==> src/rtl/nonogram_pkg.sv <==
// Shared types and defaults for the nonogram line scheduler and solver.
// Holds the scheduler state encoding and the line-count/index-width defaults.
package nonogram_pkg;

    localparam int NUM_LINES = 32;
    localparam int IDX_W     = 5;
    localparam int PASS_W    = 8;

    typedef enum logic [2:0] {
        IDLE,
        LOAD,
        ISSUE,
        WAIT,
        DONE,
        STALL
    } sched_state_t;

endpackage

==> src/rtl/line_index_queue.sv <==
// Circular queue of pending line indices with head/tail pointers and occupancy.
// Pointers wrap modulo DEPTH; clr_i empties the queue in one cycle.
module line_index_queue #(
    parameter int DEPTH = nonogram_pkg::NUM_LINES,
    parameter int IW    = nonogram_pkg::IDX_W
) (
    input  logic          clk,
    input  logic          rst_n,
    input  logic          clr_i,
    input  logic          push_i,
    input  logic [IW-1:0] push_data_i,
    input  logic          pop_i,
    output logic [IW-1:0] head_data_o,
    output logic [IW:0]   occ_o,
    output logic          empty_o
);

    logic [IW-1:0] mem_q [DEPTH];
    logic [IW-1:0] head_q, head_d;
    logic [IW-1:0] tail_q, tail_d;
    logic [IW:0]   occ_q, occ_d;

    function automatic logic [IW-1:0] ptr_inc(input logic [IW-1:0] p);
        return (p == IW'(DEPTH - 1)) ? '0 : p + 1'b1;
    endfunction

    always_comb begin
        head_d = head_q;
        tail_d = tail_q;
        occ_d  = occ_q;
        if (clr_i) begin
            head_d = '0;
            tail_d = '0;
            occ_d  = '0;
        end else begin
            if (push_i) tail_d = ptr_inc(tail_q);
            if (pop_i)  head_d = ptr_inc(head_q);
            occ_d = occ_q + (IW+1)'(push_i) - (IW+1)'(pop_i);
        end
    end

    always_ff @(posedge clk or negedge rst_n) begin
        if (!rst_n) begin
            head_q <= '0;
            tail_q <= '0;
            occ_q  <= '0;
        end else begin
            head_q <= head_d;
            tail_q <= tail_d;
            occ_q  <= occ_d;
        end
    end

    always_ff @(posedge clk) begin
        if (push_i && !clr_i) mem_q[tail_q] <= push_data_i;
    end

    assign head_data_o = mem_q[head_q];
    assign occ_o       = occ_q;
    assign empty_o     = (occ_q == '0);

endmodule

==> src/rtl/nonogram_line_scheduler.sv <==
// Work-queue scheduler feeding line indices to the nonogram line solver.
// Define SCHED_PERF_EN to enable the saturating issued_cnt performance counter.
module nonogram_line_scheduler #(
    parameter int NUM_LINES = 32,
    parameter int IDX_W     = 5,
    parameter int PASS_W    = 8
) (
    input  logic              clk,
    input  logic              rst_n,
    input  logic              start,
    input  logic [IDX_W:0]    num_lines,
    output logic              line_valid,
    input  logic              line_ready,
    output logic [IDX_W-1:0]  line_idx,
    input  logic              res_valid,
    input  logic              res_put_back,
    input  logic              res_progress,
    output logic              busy,
    output logic              done,
    output logic              stall,
    output logic [PASS_W-1:0] pass_cnt,
    output logic [15:0]       issued_cnt
);

    import nonogram_pkg::*;

    localparam int CW = IDX_W + 1;

    sched_state_t      state_q, state_d;
    logic [CW-1:0]     n_q, n_d;
    logic [CW-1:0]     load_k_q, load_k_d;
    logic [CW-1:0]     pass_left_q, pass_left_d;
    logic [CW-1:0]     noprog_q, noprog_d;
    logic [IDX_W-1:0]  held_q, held_d;
    logic [IDX_W-1:0]  idx_q, idx_d;
    logic              vld_q, vld_d;
    logic [PASS_W-1:0] pass_q, pass_d;

    logic              start_ok, hs;
    logic              q_push, q_pop, q_empty;
    logic [IDX_W-1:0]  q_wdata, q_head, issue_idx;
    logic [CW-1:0]     q_occ, occ_after, n_clamp;

    assign start_ok  = start && (state_q inside {IDLE, DONE, STALL});
    assign hs        = vld_q && line_ready;
    assign n_clamp   = (num_lines > CW'(NUM_LINES)) ? CW'(NUM_LINES) : num_lines;
    assign q_pop     = (state_q == ISSUE) && hs;
    assign q_push    = (state_q == LOAD) ||
                       ((state_q == WAIT) && res_valid && res_put_back);
    assign q_wdata   = (state_q == LOAD) ? load_k_q[IDX_W-1:0] : held_q;
    assign occ_after = q_occ + CW'(res_put_back);
    // An empty queue means this cycle's push will become the head entry
    assign issue_idx = q_empty ? q_wdata : q_head;

    line_index_queue #(
        .DEPTH (NUM_LINES),
        .IW    (IDX_W)
    ) u_queue (
        .clk         (clk),
        .rst_n       (rst_n),
        .clr_i       (start_ok),
        .push_i      (q_push),
        .push_data_i (q_wdata),
        .pop_i       (q_pop),
        .head_data_o (q_head),
        .occ_o       (q_occ),
        .empty_o     (q_empty)
    );

    always_comb begin
        state_d     = state_q;
        n_d         = n_q;
        load_k_d    = load_k_q;
        pass_left_d = pass_left_q;
        noprog_d    = noprog_q;
        held_d      = held_q;
        idx_d       = idx_q;
        vld_d       = vld_q;
        pass_d      = pass_q;
        unique case (state_q)
            IDLE, DONE, STALL: begin
                if (start_ok) begin
                    pass_d = '0;
                    if (n_clamp == '0) begin
                        state_d = DONE;
                    end else begin
                        state_d  = LOAD;
                        n_d      = n_clamp;
                        load_k_d = '0;
                    end
                end
            end
            LOAD: begin
                load_k_d = load_k_q + 1'b1;
                if (load_k_d == n_q) begin
                    state_d     = ISSUE;
                    pass_left_d = n_q;
                    noprog_d    = '0;
                    vld_d       = 1'b1;
                    idx_d       = issue_idx;
                end
            end
            ISSUE: begin
                if (hs) begin
                    state_d = WAIT;
                    vld_d   = 1'b0;
                    held_d  = idx_q;
                end
            end
            WAIT: begin
                if (res_valid) begin
                    noprog_d    = res_progress ? '0 : noprog_q + 1'b1;
                    pass_left_d = pass_left_q - 1'b1;
                    if (pass_left_q == CW'(1)) begin
                        if (pass_q != '1) pass_d = pass_q + 1'b1;
                        pass_left_d = occ_after;
                    end
                    if (occ_after == '0) begin
                        state_d = DONE;
                    end else if (!res_progress &&
                                 ((noprog_q + 1'b1) >= occ_after)) begin
                        state_d = STALL;
                    end else begin
                        state_d = ISSUE;
                        vld_d   = 1'b1;
                        idx_d   = issue_idx;
                    end
                end
            end
            default: state_d = IDLE;
        endcase
    end

    always_ff @(posedge clk or negedge rst_n) begin
        if (!rst_n) begin
            state_q     <= IDLE;
            n_q         <= '0;
            load_k_q    <= '0;
            pass_left_q <= '0;
            noprog_q    <= '0;
            held_q      <= '0;
            idx_q       <= '0;
            vld_q       <= 1'b0;
            pass_q      <= '0;
        end else begin
            state_q     <= state_d;
            n_q         <= n_d;
            load_k_q    <= load_k_d;
            pass_left_q <= pass_left_d;
            noprog_q    <= noprog_d;
            held_q      <= held_d;
            idx_q       <= idx_d;
            vld_q       <= vld_d;
            pass_q      <= pass_d;
        end
    end

    assign line_valid = vld_q;
    assign line_idx   = idx_q;
    assign busy       = state_q inside {LOAD, ISSUE, WAIT};
    assign done       = (state_q == DONE);
    assign stall      = (state_q == STALL);
    assign pass_cnt   = pass_q;

`ifdef SCHED_PERF_EN
    logic [15:0] issued_q;

    always_ff @(posedge clk or negedge rst_n) begin
        if (!rst_n) begin
            issued_q <= '0;
        end else if (start_ok) begin
            issued_q <= '0;
        end else if (hs && (issued_q != 16'hFFFF)) begin
            issued_q <= issued_q + 1'b1;
        end
    end

    assign issued_cnt = issued_q;
`else
    assign issued_cnt = '0;
`endif

endmodule

==> config.mk <==
export PLATFORM = asap7
export DESIGN_NAME = nonogram_line_scheduler
export DESIGN_NICKNAME = d
export VERILOG_FILES = /design/src/rtl/nonogram_pkg.sv /design/src/rtl/line_index_queue.sv /design/src/rtl/nonogram_line_scheduler.sv
export SDC_FILE = /design/constraint.sdc
export NUM_CORES = 1
export LEC_CHECK = 0
export BUFFER_PORTS_ARGS = -buffer_cell BUFx2_ASAP7_75t_R
export CELL_PAD_IN_SITES_DETAIL_PLACEMENT = 1
export CELL_PAD_IN_SITES_GLOBAL_PLACEMENT = 1
export CORE_MARGIN = 1.5
export CORE_UTILIZATION = 46
export CORNER = BC
export CTS_BUF_LIST = BUFx8_ASAP7_75t_R
export DETAILED_ROUTE_END_ITERATION = 7
export PLACE_DENSITY = 0.85
export SLEW_MARGIN = 20
export SYNTH_ARGS = -nofsm -noshare
export SYNTH_HDL_FRONTEND = slang
export SYNTH_SLANG_ARGS = --single-unit
==> constraint.sdc <==
# times in ps, capacitances in fF
create_clock -name clk -period 250 [get_ports clk]
set_input_delay 25 -clock clk [delete_from_list [all_inputs] [get_ports clk]]
set_output_delay 25 -clock clk [all_outputs]
set_load 1 [all_outputs]
==> asap7_excerpts/config.mk <==
# Excerpt of asap7/config.mk
# A value set with ?= is a default, which the design's own settings replace.
export DONT_USE_CELLS          = *x1p*_ASAP7* *xp*_ASAP7*
export DONT_USE_CELLS          += SDF* ICG*
export PLACE_DENSITY ?= 0.60
export MIN_ROUTING_LAYER       ?= M2
export MIN_CLK_ROUTING_LAYER   ?= M4
export MAX_ROUTING_LAYER       ?= M7
==> asap7_excerpts/tech.lef <==
# Excerpt of asap7/lef/asap7_tech_1x_201209.lef
LAYER M1
  TYPE ROUTING ;
  DIRECTION VERTICAL ;
  PITCH 0.036 ;
  WIDTH 0.018 ;
END M1
LAYER M2
  TYPE ROUTING ;
  DIRECTION HORIZONTAL ;
  WIDTH 0.018 ;
  PITCH 0.045 0.036 ;
END M2
LAYER M3
  TYPE ROUTING ;
  DIRECTION VERTICAL ;
  PITCH 0.036 ;
  WIDTH 0.018 ;
END M3
LAYER M4
  TYPE ROUTING ;
  DIRECTION HORIZONTAL ;
  PITCH 0.048 ;
  WIDTH 0.024 ;
END M4
LAYER M5
  TYPE ROUTING ;
  DIRECTION VERTICAL ;
  PITCH 0.048 ;
  WIDTH 0.024 ;
END M5
LAYER M6
  TYPE ROUTING ;
  DIRECTION HORIZONTAL ;
  PITCH 0.064 ;
  WIDTH 0.032 ;
END M6
LAYER M7
  TYPE ROUTING ;
  DIRECTION VERTICAL ;
  PITCH 0.064 ;
  WIDTH 0.032 ;
  TYPE ROUTING ;
  DIRECTION VERTICAL ;
END M7
# Excerpt of asap7/lef/asap7sc7p5t_28_R_1x_220121a.lef
SITE asap7sc7p5t
  CLASS CORE ;
  SIZE 0.054 BY 0.270 ;
END asap7sc7p5t
==> asap7_excerpts/setRC.tcl <==
# Excerpt of asap7/setRC.tcl
# Resistance in kohm and capacitance in fF, per um of wire. Final timing uses extracted values instead.
set_layer_rc -layer M2 -resistance 4.62311E-02 -capacitance 1.84542E-01
set_layer_rc -layer M3 -resistance 3.63251E-02 -capacitance 1.53955E-01
set_layer_rc -layer M4 -resistance 2.03083E-02 -capacitance 1.89434E-01
set_layer_rc -layer M5 -resistance 1.93005E-02 -capacitance 1.71593E-01
set_layer_rc -layer M6 -resistance 1.18619E-02 -capacitance 1.76146E-01
set_layer_rc -layer M7 -resistance 1.25311E-02 -capacitance 1.47030E-01
set_wire_rc -signal -resistance 3.23151E-02 -capacitance 1.73323E-01
set_wire_rc -clock -resistance 5.13971E-02 -capacitance 1.44549E-01
==> asap7_excerpts/cells.lib <==
/* Parts of the Liberty data used for synthesis and timing (excerpt, values as in the source).
   Cells: for some kinds of gate, the type with the most instances after synthesis (run 1). It also
   covers part of the worst setup path after layout (run 1). Delay tables are given for some arcs of
   that path, cut to the rows and columns near its slews and loads. Of an arc's conditions, only
   those that set its delay on the path are kept. Units and nominal conditions, the same in each
   file, are given once. Other cells, attributes and tables are omitted. */
/* asap7/lib/NLDM/asap7sc7p5t_AO_RVT_FF_nldm_211120.lib.gz */
library (asap7sc7p5t_AO_RVT_FF_nldm_211120) {
  delay_model : table_lookup;
  capacitive_load_unit (1,ff);
  leakage_power_unit : "1pW";
  time_unit : "1ps";
  voltage_unit : "1V";
  input_threshold_pct_fall : 50;
  input_threshold_pct_rise : 50;
  nom_temperature : 0;
  nom_voltage : 0.77;
  output_threshold_pct_fall : 50;
  output_threshold_pct_rise : 50;
  slew_lower_threshold_pct_fall : 10;
  slew_lower_threshold_pct_rise : 10;
  slew_upper_threshold_pct_fall : 90;
  slew_upper_threshold_pct_rise : 90;
  operating_conditions (PVT_0P77V_0C) {
    process : 1;
    temperature : 0;
    voltage : 0.77;
  }
  lu_table_template (delay_template_7x7_x1) {
    variable_1 : input_net_transition;
    variable_2 : total_output_net_capacitance;
  }
  cell (AO21x1_ASAP7_75t_R) {
    area : 0.08748;
    leakage_power () {
      value : 82.0151;
    }
    pin (Y) {
      direction : output;
      function : "(A1 * A2) + (B)";
    }
    pin (A1) {
      direction : input;
      capacitance : 0.620008;
    }
    pin (A2) {
      direction : input;
      capacitance : 0.634173;
    }
    pin (B) {
      direction : input;
      capacitance : 0.634463;
    }
  }
  cell (AO221x1_ASAP7_75t_R) {
    area : 0.1458;
    pin (Y) {
      direction : output;
      function : "(A1 * A2) + (B1 * B2) + (C)";
      timing () {
        related_pin : "C";
        timing_sense : positive_unate;
        timing_type : combinational;
        when : "(A1 * !A2 * B1 * !B2)";
        cell_fall (delay_template_7x7_x1) {
          index_1 ("5, 10");
          index_2 ("0.72, 1.44, 2.88");
          values ( \
            "20.9785, 23.5442, 27.8095", \
            "22.1031, 24.6781, 28.9409" \
          );
        }
      }
    }
    pin (A1) {
      direction : input;
      capacitance : 0.524398;
    }
    pin (A2) {
      direction : input;
      capacitance : 0.490212;
    }
    pin (B1) {
      direction : input;
      capacitance : 0.570435;
    }
    pin (B2) {
      direction : input;
      capacitance : 0.537586;
    }
    pin (C) {
      direction : input;
      capacitance : 0.534412;
    }
  }
}
/* asap7/lib/NLDM/asap7sc7p5t_INVBUF_RVT_FF_nldm_220122.lib.gz */
library (asap7sc7p5t_INVBUF_RVT_FF_nldm_211120) {
  lu_table_template (delay_template_7x7_x1) {
    variable_1 : input_net_transition;
    variable_2 : total_output_net_capacitance;
  }
  cell (BUFx3_ASAP7_75t_R) {
    area : 0.08748;
    pin (Y) {
      direction : output;
      function : "A";
      timing () {
        related_pin : "A";
        timing_sense : positive_unate;
        timing_type : combinational;
        cell_fall (delay_template_7x7_x1) {
          index_1 ("40, 80, 160");
          index_2 ("5.76, 11.52");
          values ( \
            "26.0286, 30.9357", \
            "32.795, 37.8172", \
            "42.1467, 47.4446" \
          );
        }
      }
    }
    pin (A) {
      direction : input;
      capacitance : 0.693513;
    }
  }
  cell (INVx1_ASAP7_75t_R) {
    area : 0.04374;
    leakage_power () {
      value : 32.6162;
    }
    pin (Y) {
      direction : output;
      function : "!A";
    }
    pin (A) {
      direction : input;
      capacitance : 0.683716;
    }
  }
}
/* asap7/lib/NLDM/asap7sc7p5t_OA_RVT_FF_nldm_211120.lib.gz */
library (asap7sc7p5t_OA_RVT_FF_nldm_211120) {
  lu_table_template (delay_template_7x7_x1) {
    variable_1 : input_net_transition;
    variable_2 : total_output_net_capacitance;
  }
  cell (OA211x2_ASAP7_75t_R) {
    area : 0.11664;
    pin (Y) {
      direction : output;
      function : "(A1 * B * C) + (A2 * B * C)";
      timing () {
        related_pin : "C";
        timing_sense : positive_unate;
        timing_type : combinational;
        when : "(A1 * A2 * B)";
        cell_fall (delay_template_7x7_x1) {
          index_1 ("10, 20");
          index_2 ("1.44, 2.88, 5.76");
          values ( \
            "28.6706, 31.5883, 36.2155", \
            "31.9513, 34.8739, 39.486" \
          );
        }
      }
    }
    pin (A1) {
      direction : input;
      capacitance : 0.541166;
    }
    pin (A2) {
      direction : input;
      capacitance : 0.570419;
    }
    pin (B) {
      direction : input;
      capacitance : 0.437017;
    }
    pin (C) {
      direction : input;
      capacitance : 0.447261;
    }
  }
  cell (OA31x2_ASAP7_75t_R) {
    area : 0.2187;
    pin (Y) {
      direction : output;
      function : "(A1 * B1) + (A2 * B1) + (A3 * B1)";
      timing () {
        related_pin : "A3";
        timing_sense : positive_unate;
        timing_type : combinational;
        cell_fall (delay_template_7x7_x1) {
          index_1 ("5, 10, 20");
          index_2 ("1.44, 2.88");
          values ( \
            "16.5854, 19.1138", \
            "17.837, 20.3607", \
            "20.5818, 23.0957" \
          );
        }
      }
    }
    pin (A1) {
      direction : input;
      capacitance : 0.976859;
    }
    pin (A2) {
      direction : input;
      capacitance : 0.981166;
    }
    pin (A3) {
      direction : input;
      capacitance : 1.15869;
    }
    pin (B1) {
      direction : input;
      capacitance : 0.556164;
    }
  }
}
/* asap7/lib/NLDM/asap7sc7p5t_SIMPLE_RVT_FF_nldm_211120.lib.gz */
library (asap7sc7p5t_SIMPLE_RVT_FF_nldm_250407) {
  lu_table_template (delay_template_7x7) {
    variable_1 : input_net_transition;
    variable_2 : total_output_net_capacitance;
  }
  cell (AND4x1_ASAP7_75t_R) {
    area : 0.10206;
    pin (Y) {
      direction : output;
      function : "(A * B * C * D)";
      timing () {
        related_pin : "C";
        timing_sense : positive_unate;
        timing_type : combinational;
        cell_fall (delay_template_7x7) {
          index_1 ("10, 20");
          index_2 ("1.44, 2.88");
          values ( \
            "15.187, 18.7223", \
            "18.114, 21.6733" \
          );
        }
      }
    }
    pin (A) {
      direction : input;
      capacitance : 0.65759;
    }
    pin (B) {
      direction : input;
      capacitance : 0.613859;
    }
    pin (C) {
      direction : input;
      capacitance : 0.612111;
    }
    pin (D) {
      direction : input;
      capacitance : 0.630056;
    }
  }
  cell (NAND2x1_ASAP7_75t_R) {
    area : 0.08748;
    cell_leakage_power : 73.0228;
    leakage_power () {
      value : 73.0228;
    }
    pin (Y) {
      direction : output;
      function : "(!A) + (!B)";
    }
    pin (A) {
      direction : input;
      capacitance : 1.07898;
    }
    pin (B) {
      direction : input;
      capacitance : 1.08055;
    }
  }
  cell (NOR2x1_ASAP7_75t_R) {
    area : 0.08748;
    cell_leakage_power : 45.8729;
    leakage_power () {
      value : 45.8729;
    }
    pin (Y) {
      direction : output;
      function : "(!A * !B)";
    }
    pin (A) {
      direction : input;
      capacitance : 1.08944;
    }
    pin (B) {
      direction : input;
      capacitance : 1.10419;
    }
  }
  cell (OR3x1_ASAP7_75t_R) {
    area : 0.08748;
    pin (Y) {
      direction : output;
      function : "(A) + (B) + (C)";
      timing () {
        related_pin : "C";
        timing_sense : positive_unate;
        timing_type : combinational;
        cell_fall (delay_template_7x7) {
          index_1 ("5, 10");
          index_2 ("0.72, 1.44, 2.88, 5.76");
          values ( \
            "19.7481, 22.3152, 26.5745, 33.9556", \
            "20.6325, 23.1986, 27.4568, 34.8433" \
          );
        }
      }
    }
    pin (A) {
      direction : input;
      capacitance : 0.653695;
    }
    pin (B) {
      direction : input;
      capacitance : 0.613187;
    }
    pin (C) {
      direction : input;
      capacitance : 0.646268;
    }
  }
}
/* asap7/lib/NLDM/asap7sc7p5t_SEQ_RVT_FF_nldm_220123.lib */
library (asap7sc7p5t_SEQ_RVT_FF_nldm_220123) {
  lu_table_template (delay_template_7x7) {
    variable_1 : input_net_transition;
    variable_2 : total_output_net_capacitance;
  }
  cell (DFFASRHQNx1_ASAP7_75t_R) {
    area : 0.37908;
    pin (QN) {
      direction : output;
      function : "IQN";
      timing () {
        related_pin : "CLK";
        timing_sense : non_unate;
        timing_type : rising_edge;
        cell_fall (delay_template_7x7) {
          index_1 ("10, 20");
          index_2 ("2.88, 5.76");
          values ( \
            "48.2945, 57.9249", \
            "51.0991, 60.73" \
          );
        }
      }
    }
    pin (CLK) {
      direction : input;
      capacitance : 0.503152;
    }
    pin (D) {
      direction : input;
      capacitance : 0.623429;
    }
    pin (RESETN) {
      direction : input;
      capacitance : 0.802909;
    }
    pin (SETN) {
      direction : input;
      capacitance : 1.16446;
    }
    ff (IQN,IQNN) {
      clear : "!SETN";
      clocked_on : "CLK";
      next_state : "!D";
      preset : "!RESETN";
    }
  }
  cell (DFFHQNx1_ASAP7_75t_R) {
    area : 0.2916;
    leakage_power () {
      value : 150.698;
    }
    pin (QN) {
      direction : output;
      function : "IQN";
    }
    pin (CLK) {
      direction : input;
      capacitance : 0.52201;
    }
    pin (D) {
      direction : input;
      capacitance : 0.62135;
    }
    ff (IQN,IQNN) {
      clocked_on : "CLK";
      next_state : "!D";
    }
  }
}
**Word level (Yosys, flattened, before mapping)**

Memory sizes are Yosys's and may differ from the RTL's.
Cells that the tools add are included.

- Bits in registers: 62
- RAM bits: 160
- Output and inout bits: 33
- Word-level logic and storage cells: 121
- Memories: 1

Memories:

| name | depth | bits a word | rd ports | clocked after memory_dff | write ports | RTL line | text |
|---|---|---|---|---|---|---|---|
| u_queue.mem_q | 32 | 5 | 1 | 0 | 1 | line_index_queue.sv:18 | `logic [IW-1:0] mem_q [DEPTH];` |

- $add $sub $neg: 9
- $lt $le $gt $ge: 2
- Equality and inequality tests: 19
- Multiplexer cells: 47
- Bitwise gates (word level): 1
- Reduce and logical (&&, ||, !) cells: 30

Operators with widths:

| cell | number |
|---|---|
| $mux 5 | 12 |
| $mux 6 | 10 |
| $pmux 6 s2 | 3 |
| $mux 8 | 4 |
| $mux 3 | 7 |
| $logic_not 6->1 | 3 |
| $pmux 8 s2 | 1 |
| $add 6x1->6 | 2 |
| $add 6x1->6 const B | 2 |
| $pmux 3 s4 | 1 |
| $add 5x1->5 const B | 2 |
| $eq 5x5->1 const B | 2 |
| $ne 2x2->1 const B | 5 |
| $pmux 5 s2 | 1 |
| $reduce_and 5->1 | 2 |
| $reduce_bool 2->1 | 5 |
| $reduce_and 3->1 | 3 |
| $add 8x1->8 const B | 1 |
| $ne 2x1->1 const B | 4 |
| $ne 8x8->1 const B | 1 |
| $logic_and 1x1->1 | 7 |
| $mux 1 | 7 |
| $eq 3x2->1 const B | 2 |
| $eq 3x3->1 const B | 2 |
| other kinds (17) | 19 |

**Depth between registers and ports, before layout**

Gate-level depths: netlist (run 1).

- Depth after elaboration: 7
- Depth in mapped cells: 10
- Depth with buffers taken out: 9

**By module**

From an unflattened synthesis (run 1), not the netlist that was laid out.

- Cells, all modules: 1319
- Area, all modules: 172.656 um^2

By module, submodules not included:

| module | instances | cells each | area each (um^2) | sequential area each (um^2) |
|---|---|---|---|---|
| line_index_queue | 1 | 942 | 123.566 | 52.721 |
| nonogram_line_scheduler | 1 | 377 | 49.091 | 17.438 |

**Worst setup path after synthesis (run 1)**

Ideal clock, no wire load.

- Path type: flip-flop to flip-flop
- From: register state_q[1]
- To: register u_queue.occ_q[4], in the netlist u_queue.occ_o[4]
- Data arrival time: 262.0 ps
- Setup slack: -26.6 ps
- Cell stages (with the launch flop): 10
- Clock period less this slack: 276.6 ps
- Cell sequence: DFFASRHQNx1 INVx1 AND5x1 XNOR2x2 AND2x2 FAx1 AND4x1 AO21x1 XNOR2x2 AND2x2

- Longest elaborated chain between the ends: 7
- Elaborated cells on any way between the ends: 15
- Those cells by class: 2 x add/sub; 5 x eq/ne; 1 x mux; 7 x reduce/logical

RTL lines:

| item | RTL line | text |
|---|---|---|
| start, declared | nonogram_line_scheduler.sv:29 | `sched_state_t state_q, state_d;` |
| start signal, assigned | nonogram_line_scheduler.sv:146 | `state_q <= state_d;` |
| $eq 3x2->1 | nonogram_line_scheduler.sv:49 | `((state_q == WAIT) && res_valid && res_put_back);` |
| $logic_and 1x1->1 (2 in series) | nonogram_line_scheduler.sv:49 |  |
| $logic_or 1x1->1 | nonogram_line_scheduler.sv:48 | `assign q_push = (state_q == LOAD) \|\|` |
| $add 6x1->6 | line_index_queue.sv:38 | `occ_d = occ_q + (IW+1)'(push_i) - (IW+1)'(pop_i);` |
| $sub 6x1->6 | line_index_queue.sv:38 |  |
| $mux 6 (*) | line_index_queue.sv:31 | `if (clr_i) begin` |
| via u_queue.occ_d[4] | line_index_queue.sv:21 | `logic [IW:0] occ_q, occ_d;` |
| end signal, assigned | line_index_queue.sv:46 | `occ_q <= '0;` |
| end signal, assigned | line_index_queue.sv:50 | `occ_q <= occ_d;` |
| end, declared | line_index_queue.sv:21 |  |

Mark *: on every way through the listed nets, which the timed path passes. The rest lies on a longest branch.
A chain may end at the register's enable or synchronous reset.

**Worst setup path in the final report (run 1)**

- From: register u_queue.head_q[0]
- To: register idx_q[3], in the netlist line_idx[3]

- Longest elaborated chain between the ends: 6
- Elaborated cells on any way between the ends: 7
- Those cells by class: 6 x mux; 1 x memory

RTL lines:

| item | RTL line | text |
|---|---|---|
| start, declared | line_index_queue.sv:19 | `logic [IW-1:0] head_q, head_d;` |
| start signal, assigned | line_index_queue.sv:44 | `head_q <= '0;` |
| start signal, assigned | line_index_queue.sv:48 | `head_q <= head_d;` |
| $mem_v2 32x5 (*) | -- |  |
| $mux 5 (*) | nonogram_line_scheduler.sv:53 | `assign issue_idx = q_empty ? q_wdata : q_head;` |
| $mux 5 | nonogram_line_scheduler.sv:120 | `end else if (!res_progress &&` |
| $mux 5 | nonogram_line_scheduler.sv:118 | `if (occ_after == '0) begin` |
| $mux 5 | nonogram_line_scheduler.sv:111 | `if (res_valid) begin` |
| $pmux 5 s2 (*) | nonogram_line_scheduler.sv:80 | `unique case (state_q)` |
| end signal, assigned | nonogram_line_scheduler.sv:152 | `idx_q <= idx_d;` |
| end, declared | nonogram_line_scheduler.sv:35 | `logic [IDX_W-1:0] idx_q, idx_d;` |

Mark *: on every way between the ends. The rest lies on a longest branch, timed or not. The select of a mux whose other input is x is not followed.

**Use of the excerpt's cells after synthesis (run 1)**

Cells by type:

| cell type | number | area (um^2) |
|---|---|---|
| AO21x1 | 208 | 18.196 |
| DFFHQNx1 | 160 | 46.656 |
| NOR2x1 | 150 | 13.122 |
| INVx1 | 104 | 4.549 |
| NAND2x1 | 100 | 8.748 |
| DFFASRHQNx1 | 62 | 23.503 |
| OA211x2 | 58 | 6.765 |
| OR3x1 | 40 | 3.499 |
| AND4x1 | 13 | 1.327 |
| AO221x1 | 5 | 0.729 |
| BUFx3 | 3 | 0.262 |
| OA31x2 | 2 | 0.437 |
| types not in the excerpt (37) | 410 | 42.953 |
| all cells | 1315 | 170.746 |

**Cell delays on the worst setup path of the routed design (run 1)**

Loads are pin plus wire capacitance. Wire resistance can move a delay away from a plain table lookup.

- Path type: flip-flop to flip-flop
- Launch clock arrival: 63.1 ps

Arc by arc:

| cell type | timing arc | edge in and out | wire delay to the input (ps) | input slew (ps) | fanout | load (fF) | arc delay (ps) | output arrival (ps) |
|---|---|---|---|---|---|---|---|---|
| DFFASRHQNx1 | CLK to QN | rise to fall | 0.0 | 11.2 | 3 | 2.95 | 48.8 | 111.9 |
| BUFx6f | A to Y | fall to fall | 0.3 | 27.6 | 35 | 35.09 | 24.4 | 136.5 |
| BUFx3 | A to Y | fall to fall | 20.2 | 70.7 | 10 | 6.86 | 31.8 | 188.5 |
| OA211x2 | C to Y | fall to fall | 1.2 | 17.5 | 1 | 0.73 | 29.7 | 219.4 |
| OR3x1 | C to Y | fall to fall | 0.1 | 9.3 | 1 | 1.70 | 23.7 | 243.2 |
| AND4x1 | C to Y | fall to fall | 0.4 | 14.1 | 1 | 1.75 | 17.0 | 260.6 |
| OA31x2 | A3 to Y | fall to fall | 0.3 | 11.6 | 1 | 1.32 | 18.0 | 278.9 |
| AO221x1 | C to Y | fall to fall | 0.2 | 9.5 | 1 | 1.13 | 23.4 | 302.5 |
| OA22x2 | A2 to Y | fall to fall | 0.2 | 11.3 | 1 | 0.95 | 18.5 | 321.1 |

- Data arrival time: 321.2 ps
- Required time: 309.4 ps
- Setup slack: -11.8 ps

==> results of run 1 <==
[synth_stat cells (all sizes together), types with 2 or more instances]
cell / count
OAI21: 16
OA22: 7
DFFASRHQN: 62
XOR2: 5
OR4: 10
OR5: 4
OA211: 58
OR2: 11
AOI21: 12
AND2: 80
AO32: 7
AOI221: 13
AND4: 15
OR3: 43
OA21: 46
NOR2: 150
NAND2: 100
XNOR2: 29
OA31: 2
DFFHQN: 160
AND3: 39
AND5: 4
AO21: 210
BUF: 101
INV: 104
AO22: 6
AO221: 8
AOI22: 4
[layer usage]
metal  track usage  vias to the layer above
M6               0                        0
M3           0.186                      595
M7               0                        -
M4          0.0174                       82
M2           0.221                     6847
M1               -                     4669
M5          0.0151                        0
[worst paths after layout]
path	end	depth (start not counted)	startpoint	slack, ps
hold reg to reg	n_q[0]	1	n_q[0]	39
setup / recovery	line_idx[3]	8	u_queue.head_q[0]	-12
hold / removal	pass_left_q[0]	4	rst_n	5
setup reg to reg	line_idx[3]	8	u_queue.head_q[0]	-12
min in group clk	pass_cnt[7]	4	start	6
max in group asynchronous	pass_left_q[2]	5	rst_n	178
[worst max-delay path, delay by kind of cell, from the launching register on]
kind                   cells  cell delay (ps)
AOI/OAI and AO/OA          4               90
buffers and inverters      2               56
DFF                        1               49
and+or+nand+nor            2               41
[power by group through the flow]
stage	registers [µW]	clock network [µW]	logic [µW]
finish	2590	1050	3770
global route	2620	1110	3930
CTS	2590	1060	3740
detailed placement	2630	0	3660
global placement	2620	0	3620
floorplan	2560	0	3150
[flip-flops by register name, indices dropped and copies added (netlist names)]
| signal | cells |
|---|---|
| n_q | 6 |
| line_idx | 5 |
| load_k_q | 6 |
| u_queue.head_q | 5 |
| state_q | 3 |
| pass_cnt | 8 |
| pass_left_q | 6 |
| u_queue.occ_o | 6 |
| held_q | 5 |
| u_queue.tail_q | 5 |
| u_queue.mem_q | 160 |
| noprog_q | 6 |
| line_valid | 1 |
[cells in the final DEF (no fill, tap or decap), types with 6 or more instances in the layout]
master / n
AO21x1: 208
DFFHQNx1: 160
NOR2x1: 149
INVx1: 117
NAND2x1: 98
BUFx3: 79
AND2x2: 78
DFFASRHQNx1: 62
TIEHIx1: 62
OA211x2: 58
BUFx2: 50
OA21x2: 46
OR3x1: 40
AND3x1: 39
BUFx8: 30
XNOR2x2: 28
BUFx6f: 19
OAI21x1: 16
TIELOx1: 16
AOI221x1: 13
AOI21x1: 12
AND4x1: 12
OR2x2: 11
OR4x1: 8
OA22x2: 7
AO32x1: 7
AO22x1: 6
[area by class of cell]
class                      instances  area share
tap                              140      0.0215
tie                               78      0.0179
multi-input combinational        886       0.465
inverter                         104      0.0240
clock inverter                    19     0.00498
clock buffer                      30      0.0276
sequential                       222       0.369
timing repair buffer             148      0.0701
[logic make-up after synthesis]
| family | count (synthesis) | share of synthesized area |
|---|---|---|
| AOI/OAI and AO/OA | 393 | 0.242 |
| xor gates and xnor gates | 34 | 0.0320 |
| adders and majority gates | 2 | 0.00196 |
| buffers and inverters | 205 | 0.0733 |
| DFF | 222 | 0.411 |
| other | 2 | 0.000512 |
| and+or+nand+nor | 457 | 0.239 |
[what timing repair did]
| action | 4_1_cts | 5_1_grt |
|---|---|---|
| setup buffers | 4 | 4 |
| hold buffers | 21 | 0 |
| gates cloned | 0 | 0 |
| hold endpoints to repair | 47 | 0 |
| pin swaps | 0 | 1 |
| endpoints found under the setup margin | 14 | 18 |
[stage by stage]
stage,total power (µW),setup WS (ps)
detailed placement,6290,-8.74
finish,7410,-11.8
CTS,7400,-9.97
floorplan,5710,-10.4
global route,7660,-16.1
global placement,6240,-6.07
==> impl_summary.md, run 1 <==
STA
Setup repair after global routing could not meet its margin everywhere. For the pin with the worst max-slew slack, the measured transition is 84.9 ps. The final worst hold slack is 5.18 ps. The post-route worst setup slack is -11.8 ps.

The setup skew after layout is 4.35 ps. The final hold violation count is 0. Static timing analysis puts the maximum clock frequency at 3820 MHz.

In the finished design, the share of the clock period the worst path needs comes to 1.05. The final count of pins violating max slew was 0. The worst slew slack as a fraction of its limit is 0.735.

The summed negative setup slack over all endpoints is -120 ps. Setup violations remaining at the end of the flow were counted as 15. For the finished layout, the period the worst path requires is 262 ps.

Critical path
The worst setup path is captured at a register. The longest individual stage delay on the worst path is 49 ps. The signal on the critical path passes through BUFx6f > BUFx3 > OA211x2 > OR3x1 > AND4x1 > OA31x2 > AO221x1 > OA22x2. The required time at the endpoint of the critical path is 309 ps.

In this run the worst path has a maximum fanout of 35. The nature of the critical path startpoint is a register. STA puts the critical path data arrival time at 321 ps. The critical path class is register to register. The worst-path cell with the longest stage delay is DFFASRHQNx1.

Floorplan
After floorplanning, the core was sized to cover 363 µm². Measured along the x axis, the die boundary spans 22.3 µm. The area of the die is 496 µm². The starting density of the core is 0.470.

After floorplanning, the core was divided into 70 placement rows. The I/O pin count is 46. The height of the chip is 22.3 µm.

Layout
The register cell area after layout is 70.2 µm². The count of cells in the finished layout, fillers not included, comes to 1627. The number of nets in the finished design is 1482. The post-layout utilization of the core is 0.523. The proportion of layout cells with a drive suffix above 1 is 0.297. The cell area after layout is 190 µm². The layout-stage area growth over the synthesis result is 11.4%.

After filler insertion, the fill cell instance count of the layout stands at 2446. Summing all multi-input logic gate instances after layout gives 88.4 µm². The number of antenna diodes in the final layout is 0.

Drt
The detailed router used layers up to and including M5. The detailed-routing wirelength on M2 is 1.50 mm. The sum of M4 wire segment lengths after detailed routing is 351 µm.

The via-per-instance ratio is 7.49. The detailed-router iteration count before antenna repair is 4. For this run, design rule violations remaining after detail routing come to 0. For this block, the routed nets add up to 3.81 mm of wire. The routed wire length per instance is 2.34 µm. The number of vias after detailed routing is 12200.

After detailed routing, the M3 layer carries 1.87 mm of wire. The remaining antenna violation count after routing is 0. The number of DRC markers in iteration 0 is 302.

Synth
The most common flop cell mapped by yosys is DFFHQNx1. The proportion of synthesized flip-flops having asynchronous set or reset is 0.279. In this run the cell area of the synthesized design comes to 171 µm². Counting flops and latches in the post-synthesis netlist gives 222.

The number of library cell types mapped by synthesis is 49. The Yosys warning count is 1. Synthesis produced a netlist whose cell count is 1315. The share of synthesized area in the top cell type comes to 0.273. The synthesized area per cell is 0.130 µm². The most area-hungry cell type in the Yosys netlist is DFFHQNx1. The share of the Yosys chip area taken by registers is 0.411.

In the post-synthesis netlist, the biggest area contributors are DFFHQNx1 27%, DFFASRHQNx1 14%, AO21x1 11%.

Pwr
Dividing total power by cell area gives a power density of 39000 nW/µm². In this run the static leakage power is 0.117 µW. The share of total power dissipated in sequential elements is 0.350. The combinational power share is 0.508. The design internal power is 4680 µW.

The switching power of the nets is 2730 µW. The clock share of power is 0.142. The fraction of power spent switching nets is 0.368. Across the VDD grid, the largest voltage drop is 10.1 mV.

Run status
The checks that failed: setup timing. The flow ran to the end, but the final reports show violations.

Global route
Global routing finished with a remaining overflow of 0. The maximum number of pins on one net before global-route repair is 36. The via count of the first global-routing pass was 11500.

The wire length of the first global-routing pass is 6.01 mm. The combined global-route utilization of all metal layers is 0.0908.

Clock network
Once the clock tree was built, the resizer swapped 0 gates to a different size. The total number of H-tree levels is 1. The CTS tree is built. The total clock sinks is 222. TritonCTS created 28 clock buffers. Clock-pin slew was measured on the worst setup and hold paths at 12 ps. The later pin in the worst-skew pair is clocked with a latency of 64 ps. The buffer type at the clock tree root is BUFx8.

The maximum clock insertion buffer count is 3.

Worst hold path
The min-delay analysis places its worst path in the category input port to async pin.

Placement
Input and output buffers added on the ports amount to 29. Detailed placement finished with a half-perimeter wire length of 2.68 mm. In this run the cell area measured after placement is 182 µm².

The total placed cells including tap cells is 1549. The congestion estimate from routability-driven global placement came to 0.592.

Flow run
The number of max-cap violations is 0.
No activity file was read; power rests on OpenSTA's default activity.
==> run 2, diff against run 1 <==
--- a/config.mk
+++ b/config.mk
@@ -5,6 +5,7 @@
 export SDC_FILE = /design/constraint.sdc
 export NUM_CORES = 1
 export LEC_CHECK = 0
+export ABC_AREA = 1
 export BUFFER_PORTS_ARGS = -buffer_cell BUFx2_ASAP7_75t_R
 export CELL_PAD_IN_SITES_DETAIL_PLACEMENT = 1
 export CELL_PAD_IN_SITES_GLOBAL_PLACEMENT = 1
@@ -13,7 +14,8 @@
 export CORNER = BC
 export CTS_BUF_LIST = BUFx8_ASAP7_75t_R
 export DETAILED_ROUTE_END_ITERATION = 7
-export PLACE_DENSITY = 0.85
+export MAX_ROUTING_LAYER = M5
+export PLACE_DENSITY = 0.86
 export SLEW_MARGIN = 20
 export SYNTH_ARGS = -nofsm -noshare
 export SYNTH_HDL_FRONTEND = slang
==> run 2 against run 1 <==
The flow still finishes with violations (setup timing). Register-to-register slack improved by 10 ps. Maximum frequency rose by 4.1%. Sequential share of layout area fell by 0.70 points. Highest routed layer unchanged.
==> impl_summary.md, run 2 <==
Run status
The flow ran to the end, but the final reports show violations. The checks that failed: setup timing.

Worst hold path
The worst min-delay path category is input port to async pin.

STA
The final setup violation count is 6 (-9). The fraction of the cycle the final worst path needs is 1.01 (-0.0410). The setup skew after layout came to 5.02 ps (+0.674 ps).

The final hold violation count is 0 (unchanged). The transition time of the tightest slew-check pin was 174 ps (+89.6 ps). The shortest period the worst path allows is 252 ps (-10.3 ps). The post-route worst setup slack is -1.55 ps (+10.3 ps). The final count of pins violating max slew is 0 (unchanged). Setup repair after global routing could not meet its margin everywhere. The maximum operating frequency was 3980 MHz (+4.1%). The worst slew slack as a fraction of its limit is 0.455 (-0.280).

Placement
The worst-case setup slack after placement is -8.86 ps (-0.117 ps). The standard cell area after detailed placement is 183 µm² (+0.91%). The final estimated routing congestion in global placement is 0.629 (+6.3%). The total placed cells including tap cells is 1584 (+2.3%). The detailed placement HPWL is 2.61 mm (-2.6%). The quantity of I/O buffers inserted on ports is 29 (unchanged).

Drt
The routed wire length per instance is 2.30 µm (-1.7%). The DRC violations left was 0 (unchanged). The remaining antenna violation count after routing is 0 (unchanged). The detailed-routing wirelength on M2 is 1.49 mm (-1.1%). The sum of M4 wire segment lengths after detailed routing came to 329 µm (-6.3%). The number of DRC markers in iteration 0 is 251 (-17%). The via-per-instance ratio is 7.29 (-2.7%).

The wire length on M3 is 1.95 mm (+4.3%). The detailed-router iteration count before antenna repair is 4 (unchanged). The final wirelength is 3.84 mm (+0.81%). The number of vias after detailed routing is 12200 (-0.19%). The highest routed metal layer is M5.

Clock network
The buffer type at the clock tree root is BUFx8. TritonCTS built the clock tree. The maximum clock insertion buffer count is 3 (unchanged). The clock transition time at the flip-flop clock pins of the worst setup and hold paths is 12 ps (about the same). The source-to-sink clock delay at the later pin of the worst-skew pair is 64 ps (about the same). The total clock sinks is 222 (unchanged).

The TritonCTS buffer count is 27 (-3.6%). The total number of H-tree levels came to 1 (unchanged).

Synth
The synthesized area per cell was 0.127 µm² (-2.0%). The basic-gate share of the synthesized area counting and, or, nand and nor cells is 0.232 (-0.00747). The proportion of synthesized flip-flops having asynchronous set or reset is 0.279 (unchanged). The proportion of netlist area held by the largest area contributor is 0.271 (-0.00263). The number of library cell types mapped by synthesis came to 44 (-10%). The synthesized area is 172 µm² (+0.97%). In the post-synthesis netlist, the biggest area contributors are DFFHQNx1 27%, AO21x1 18%, DFFASRHQNx1 14%. The complex-gate fraction of the synthesized area is 0.266 (+0.0242).

The number of instances in the synthesized netlist is 1355 (+3.0%). The area share of xor/xnor cells in the synthesized design is 0.0200 (-0.0121). The sequential share of the synthesized area was 0.407 (-0.00396).

The most common flop cell mapped by yosys is DFFHQNx1. The commonest cells after synthesis are 350 x AO21x1, 227 x NOR2x1, 160 x DFFHQNx1. The Yosys warning count came to 1 (unchanged). Summed over all instances, the cell type with the most area after synthesis is DFFHQNx1. The most used standard cell by instance count after synthesis is AO21x1.

The adder and majority gate portion of the synthesized area is 0.00118 (-0.000780). The main combinational cell family by area after synthesis is compound AO/OA/AOI/OAI gates. The register bit total from synthesis is 222 (unchanged).

Layout
The final cell count without fillers is 1669 (+2.6%). The number of flip-flops under the largest register name is 160 (unchanged). The number of inserted diodes is 0 (unchanged).

The proportion of layout cells with a drive suffix above 1 is 0.210 (-0.0877). The commonest non-fill, non-tap cell in the layout is AO21x1. The number of nets in the finished design is 1524 (+2.8%). The layout-stage area growth over the synthesis result is 12.4%. The cell area after layout came to 194 µm² (+1.9%). Leaving out fill and tap cells, the most frequent cells in the layout are 350 x AO21x1, 224 x NOR2x1, 160 x DFFHQNx1. The register bank with the most flops is u_queue.mem_q.

Critical path
The required time at the endpoint of the critical path is 299 ps (-10 ps). The largest driver fanout on the critical path came to 9 (-74%). STA classifies the critical path endpoint as a register.

STA classifies the critical path startpoint as a register. The arrival time of data at the critical path endpoint came to 301 ps (-21 ps). The critical path class is register to register.

Global route
The wire length of the first global-routing pass came to 6.02 mm (+0.18%). The combined global-route utilization of all metal layers is 0.117 (+0.0263). The via count of the first global-routing pass is 11600 (+1.1%). The maximum number of pins on one net before global-route repair is 63 (+75%). The remaining global-route overflow is 0 (unchanged).

Floorplan
The area of the die is 500 µm² (+0.84%). The starting density of the core is 0.465 (-0.00472). The site row count is 71 (+1.4%). The height of the chip is 22.4 µm (+0.42%). The core area came to 371 µm² (+2.0%).

The I/O pin count is 46 (unchanged). The die extent in x is 22.4 µm (+0.42%).

Flow run
The number of max-cap violations is 0 (unchanged).

Pwr
The reported leakage power came to 0.115 µW (-1.9%). The power density over cell area is 36000 nW/µm² (-7.7%). The peak supply drop came to 8.62 mV (-15%).
[run 2: changes by cell type in the layout (fill, tap and decap cells not counted), sizes merged, moves of 14 or more]
cell / change
AND3: +38
INV: -22
NAND2: -35
XNOR2: -25
AO21: +140
OA21: -14
AND2: -45
AOI21: +15
NOR2: +82
OR3: -42
OA211: -58
OAI21: +33
[run 2: final timing paths]
kind	start	end	slack, ps	depth (start not counted)
hold reg to reg	pass_cnt[2]	pass_cnt[2]	39	1
max in group asynchronous	rst_n	n_q[4]	199	3
setup / recovery	u_queue.occ_o[1]	line_idx[3]	-2	13
setup reg to reg	u_queue.occ_o[1]	line_idx[3]	-2	13
min in group clk	res_valid	state_q[1]	6	4
hold / removal	rst_n	pass_left_q[4]	1	3
[run 2: kinds of logic (layout without fill, tap and decap cells)]
| family | count (synthesis) | after routing |
|---|---|---|
| other | 2 | 78 |
| adder cells (fa/ha/maj) | 1 | 1 |
| buffers and inverters | 195 | 291 |
| XOR/XNOR | 21 | 21 |
| AND/OR/NAND/NOR | 433 | 433 |
| AO/OA/AOI/OAI | 481 | 481 |
| flip-flops | 222 | 222 |
[run 2: report_power, final]
part           internal [µW]  total, µW  switching, µW
sequential              1890       2180            288
combinational           1650       3650           1990
clock                    643       1140            497
[run 2: repair_timing]
item / CTS / global route
hold buffers: 21 / 0
pin swaps: 2 / 15
setup buffers: 4 / 12
gates cloned: 0 / 2
resized for setup: 1 / 12
hold endpoints to repair: 20 / 0
endpoints found under the setup margin: 7 / 57
[run 2: area by class of cell]
| type | instances | area, µm² |
|---|---|---|
| clock buffer | 35 | 6.12 |
| clock inverter | 11 | 0.656 |
| fill | 2529 | 177 |
| inverter | 88 | 4.21 |
| multi-input combinational | 936 | 90.0 |
| sequential | 222 | 70.2 |
| tap | 142 | 4.14 |
| tie | 78 | 3.41 |
| timing repair buffer | 155 | 15.0 |
| timing repair inverter | 2 | 0.117 |
[run 2: through the flow]
| step | setup TNS, ps | util | power (µW) | hold WS, ps |
|---|---|---|---|---|
| 3_5_place_dp | -57.1 | 0.495 | 5720 | 38.4 |
| 2_1_floorplan | -42.7 | - | 5140 | 8.10 |
| 5_1_grt | -83.4 | 0.523 | 7190 | 4.31 |
| 3_3_place_gp | -26.1 | 0.495 | 5670 | 37.8 |
| 4_1_cts | 0 | 0.518 | 6880 | 0.119 |
| 6_report | -6.80 | 0.523 | 6970 | 1.17 |
[run 2: metal layers]
layer | global-route usage | vias to the layer above
M1 | - | 4728
M2 | 0.213 | 6797
M3 | 0.192 | 579
M4 | 0.0136 | 66
M5 | 0.0163 | 0
M6 | - | 0
M7 | - | -
[run 2: worst max-delay path: stages (launching register included)]
cell	delay (ps)
DFFASRHQNx1	50
BUFx4f	25
INVx1	16
NAND3x1	10
NAND2x1	12
INVx1	13
NOR2x1	9
AND3x1	18
AND3x1	20
INVx1	9
AOI21x1	13
BUFx6f	18
OAI21x1	10
NAND2x2	10
==> run 3, diff against run 2 <==
--- a/config.mk
+++ b/config.mk
@@ -10,12 +10,12 @@
 export CELL_PAD_IN_SITES_DETAIL_PLACEMENT = 1
 export CELL_PAD_IN_SITES_GLOBAL_PLACEMENT = 1
 export CORE_MARGIN = 1.5
-export CORE_UTILIZATION = 46
+export CORE_UTILIZATION = 55
 export CORNER = BC
 export CTS_BUF_LIST = BUFx8_ASAP7_75t_R
 export DETAILED_ROUTE_END_ITERATION = 7
 export MAX_ROUTING_LAYER = M5
-export PLACE_DENSITY = 0.86
+export PLACE_DENSITY = 0.95
 export SLEW_MARGIN = 20
 export SYNTH_ARGS = -nofsm -noshare
 export SYNTH_HDL_FRONTEND = slang
==> constraint.sdc (replaced) <==
# times in ps, capacitances in fF
create_clock -name clk -period 310 [get_ports clk]
set_input_delay 31 -clock clk [delete_from_list [all_inputs] [get_ports clk]]
set_output_delay 31 -clock clk [all_outputs]
set_load 1 [all_outputs]
==> run 3 against run 2 <==
The flow finishes with violations (hold timing). Via count shrank 0.92%. Flip-flop and latch count is the same. Utilization grew 7.1 points. Critical path type unchanged.
==> impl_summary.md, run 3 (same netlist as run 2, synthesis figures left out) <==
Drt
The detailed-router iteration count before antenna repair is 4 (unchanged). The highest routed metal layer is M5. The sum of M4 wire segment lengths after detailed routing is 402 µm (+22%). The wire length on M3 came to 1.97 mm (+1.3%).

The via-per-instance ratio is 7.66 (+5.0%). The DRC violations left is 0 (unchanged). The remaining antenna violation count after routing came to 0 (unchanged). The detailed-routing wirelength on M2 is 1.38 mm (-7.3%). The number of vias after detailed routing is 12100 (-0.92%). The routed wire length per instance is 2.43 µm (+5.5%). The final wirelength is 3.82 mm (-0.42%). The number of DRC markers in iteration 0 is 260 (+3.6%).

Critical path
In this run the critical register-to-register path is launched from u_queue.occ_o[1]. The largest driver fanout on the critical path was 8 (-1). The most critical setup path has its startpoint at u_queue.occ_o[1]. The nature of the critical path startpoint is a register.

The required time at the endpoint of the critical path is 359 ps (+59 ps). The worst setup path is captured at a register. The arrival time of data at the critical path endpoint is 331 ps (+30 ps).

The worst setup path is of the register to register kind.

STA
The setup skew after layout is 4.39 ps (-0.636 ps). The final count of pins violating max slew was 0 (unchanged). The final worst hold slack came to -2.76 ps (-3.93 ps). The fraction of the cycle the final worst path needs is 0.911 (-0.0949). The maximum operating frequency is 3540 MHz (-11%). The summed negative setup slack over all endpoints was 0 ps (+6.80 ps).

The shortest period the worst path allows is 283 ps (+31.0 ps). The final setup violation count came to 0 (-6). The final hold violation count came to 3 (+3). The transition time of the tightest slew-check pin is 149 ps (-25.4 ps). Setup repair after global routing left no endpoint under its margin.

The worst slew slack as a fraction of its limit came to 0.534 (+0.0795).

Flow run
The number of max-cap violations is 0 (unchanged).

Floorplan
The I/O pin count is 46 (unchanged). The core area is 310 µm² (-16%). The site row count is 65 (-8.5%). The area of the die is 429 µm² (-14%). The starting density of the core was 0.556 (+0.0911). The die extent in x is 20.7 µm (-7.4%). The height of the chip is 20.7 µm (-7.4%).

Pwr
The peak supply drop is 8.14 mV (-5.6%). The reported leakage power came to 0.104 µW (-9.3%). The total power is 5400 µW (-22%). The power density over cell area was 29400 nW/µm² (-18%).

Clock network
The total clock sinks is 222 (unchanged). The maximum clock insertion buffer count is 3 (unchanged). The tree is rooted in a BUFx8. The CTS tree is built. The source-to-sink clock delay at the later pin of the worst-skew pair is 63 ps (about the same). The clock transition time at the flip-flop clock pins of the worst setup and hold paths is 12 ps (about the same).

The total number of H-tree levels is 1 (unchanged). The total of cells resized after clock tree synthesis came to 0 (-1). The TritonCTS buffer count came to 27 (unchanged).

Placement
The final estimated routing congestion in global placement is 0.649 (+3.1%). The quantity of I/O buffers inserted on ports is 29 (unchanged). The standard cell area after detailed placement came to 176 µm² (-4.2%). The detailed placement HPWL is 2.52 mm (-3.6%). The total placed cells including tap cells came to 1507 (-4.9%).

Layout
The fill cell instance count of the final layout is 2262 (-11%). Counting flops per register, the top entry is u_queue.mem_q. The cell area after layout was 184 µm² (-5.1%). The proportion of layout cells with a drive suffix above 1 is 0.157 (-0.0525). The layout-stage area growth over the synthesis result is 6.72%. The number of inserted diodes is 0 (unchanged). The post-layout utilization of the core is 0.594 (+0.0708). The final cell count without fillers is 1575 (-5.6%). The top cell types in the final layout, fill and taps aside, are 350 x AO21x1, 227 x NOR2x1, 160 x DFFHQNx1.

The number of flip-flops under the largest register name came to 160 (unchanged). The number of nets in the finished design is 1439 (-5.6%). The commonest non-fill, non-tap cell in the layout is AO21x1.

Worst hold path
The min-delay analysis places its worst path in the category input port to async pin.

Global route
The wire length of the first global-routing pass came to 6.08 mm (+0.86%). The via count of the first global-routing pass is 11500 (-0.72%). The maximum number of pins on one net before global-route repair was 82 (+30%). The remaining global-route overflow came to 0 (unchanged). The combined global-route utilization of all metal layers is 0.138 (+0.0212).

Run status
The flow ran to the end, but the final reports show violations. The final reports fail on hold timing.
==> run 3: routing by layer <==
metal,vias to the layer above,track usage
M1,4564,-
M6,0,-
M5,0,0.0150
M7,-,-
M4,88,0.0201
M2,6714,0.244
M3,692,0.233
==> run 3: stage by stage <==
step / hold slack (ps) / worst slack (ps)
final: -2.76 / 27.5
after CTS: 0.522 / 26.8
after floorplan: 14.1 / 50.2
after global placement: 37.9 / 40.5
after global routing: 0.165 / 17.5
after detailed placement: 38.9 / 32.7
==> run 3: what timing repair did <==
item	4_1_cts	5_1_grt
endpoints found under the hold margin	43	0
hold buffers	19	0
setup endpoints to repair	0	0
setup buffers	0	0
==> run 3: power by group <==
part	switching [µW]	internal, µW	total, µW
Clock	406	521	928
Combinational	1550	1150	2690
Sequential	256	1530	1780
Total	2210	3190	5400
==> run 3: final cells by class <==
cell class | count | area, µm² | share of cell area
Clock buffer | 35 | 6.12 | 0.0333
Clock inverter | 14 | 0.802 | 0.00436
Inverter | 88 | 4.18 | 0.0227
Multi-Input combinational cell | 936 | 89.5 | 0.487
Sequential cell | 222 | 70.2 | 0.381
Tap cell | 130 | 3.79 | 0.0206
Tie cell | 78 | 3.41 | 0.0185
Timing Repair Buffer | 72 | 6.01 | 0.0326
==> run 3: worst paths after layout <==
path | end | slack [ps] | cells after the start
min in group clk | u_queue.occ_o[3] | 3 | 4
worst min-delay path | pass_cnt[3] | -3 | 2
worst min register to register | pass_cnt[2] | 39 | 1
worst max-delay path | line_idx[1] | 27 | 11
max in group asynchronous | state_q[2] | 241 | 3
worst max register to register | line_idx[1] | 27 | 11
==> run 3: worst max-delay path: stages (launching register included) <==
cell and delay (ps):
DFFASRHQNx1 70, NOR2x2 28, NAND3x1 18, XOR2x2 32
INVx2 10, NOR2x1 13, OAI21x1 11, INVx1 13
AOI21x1 11, OAI21x1 30, NAND3x1 17, NAND2x2 10
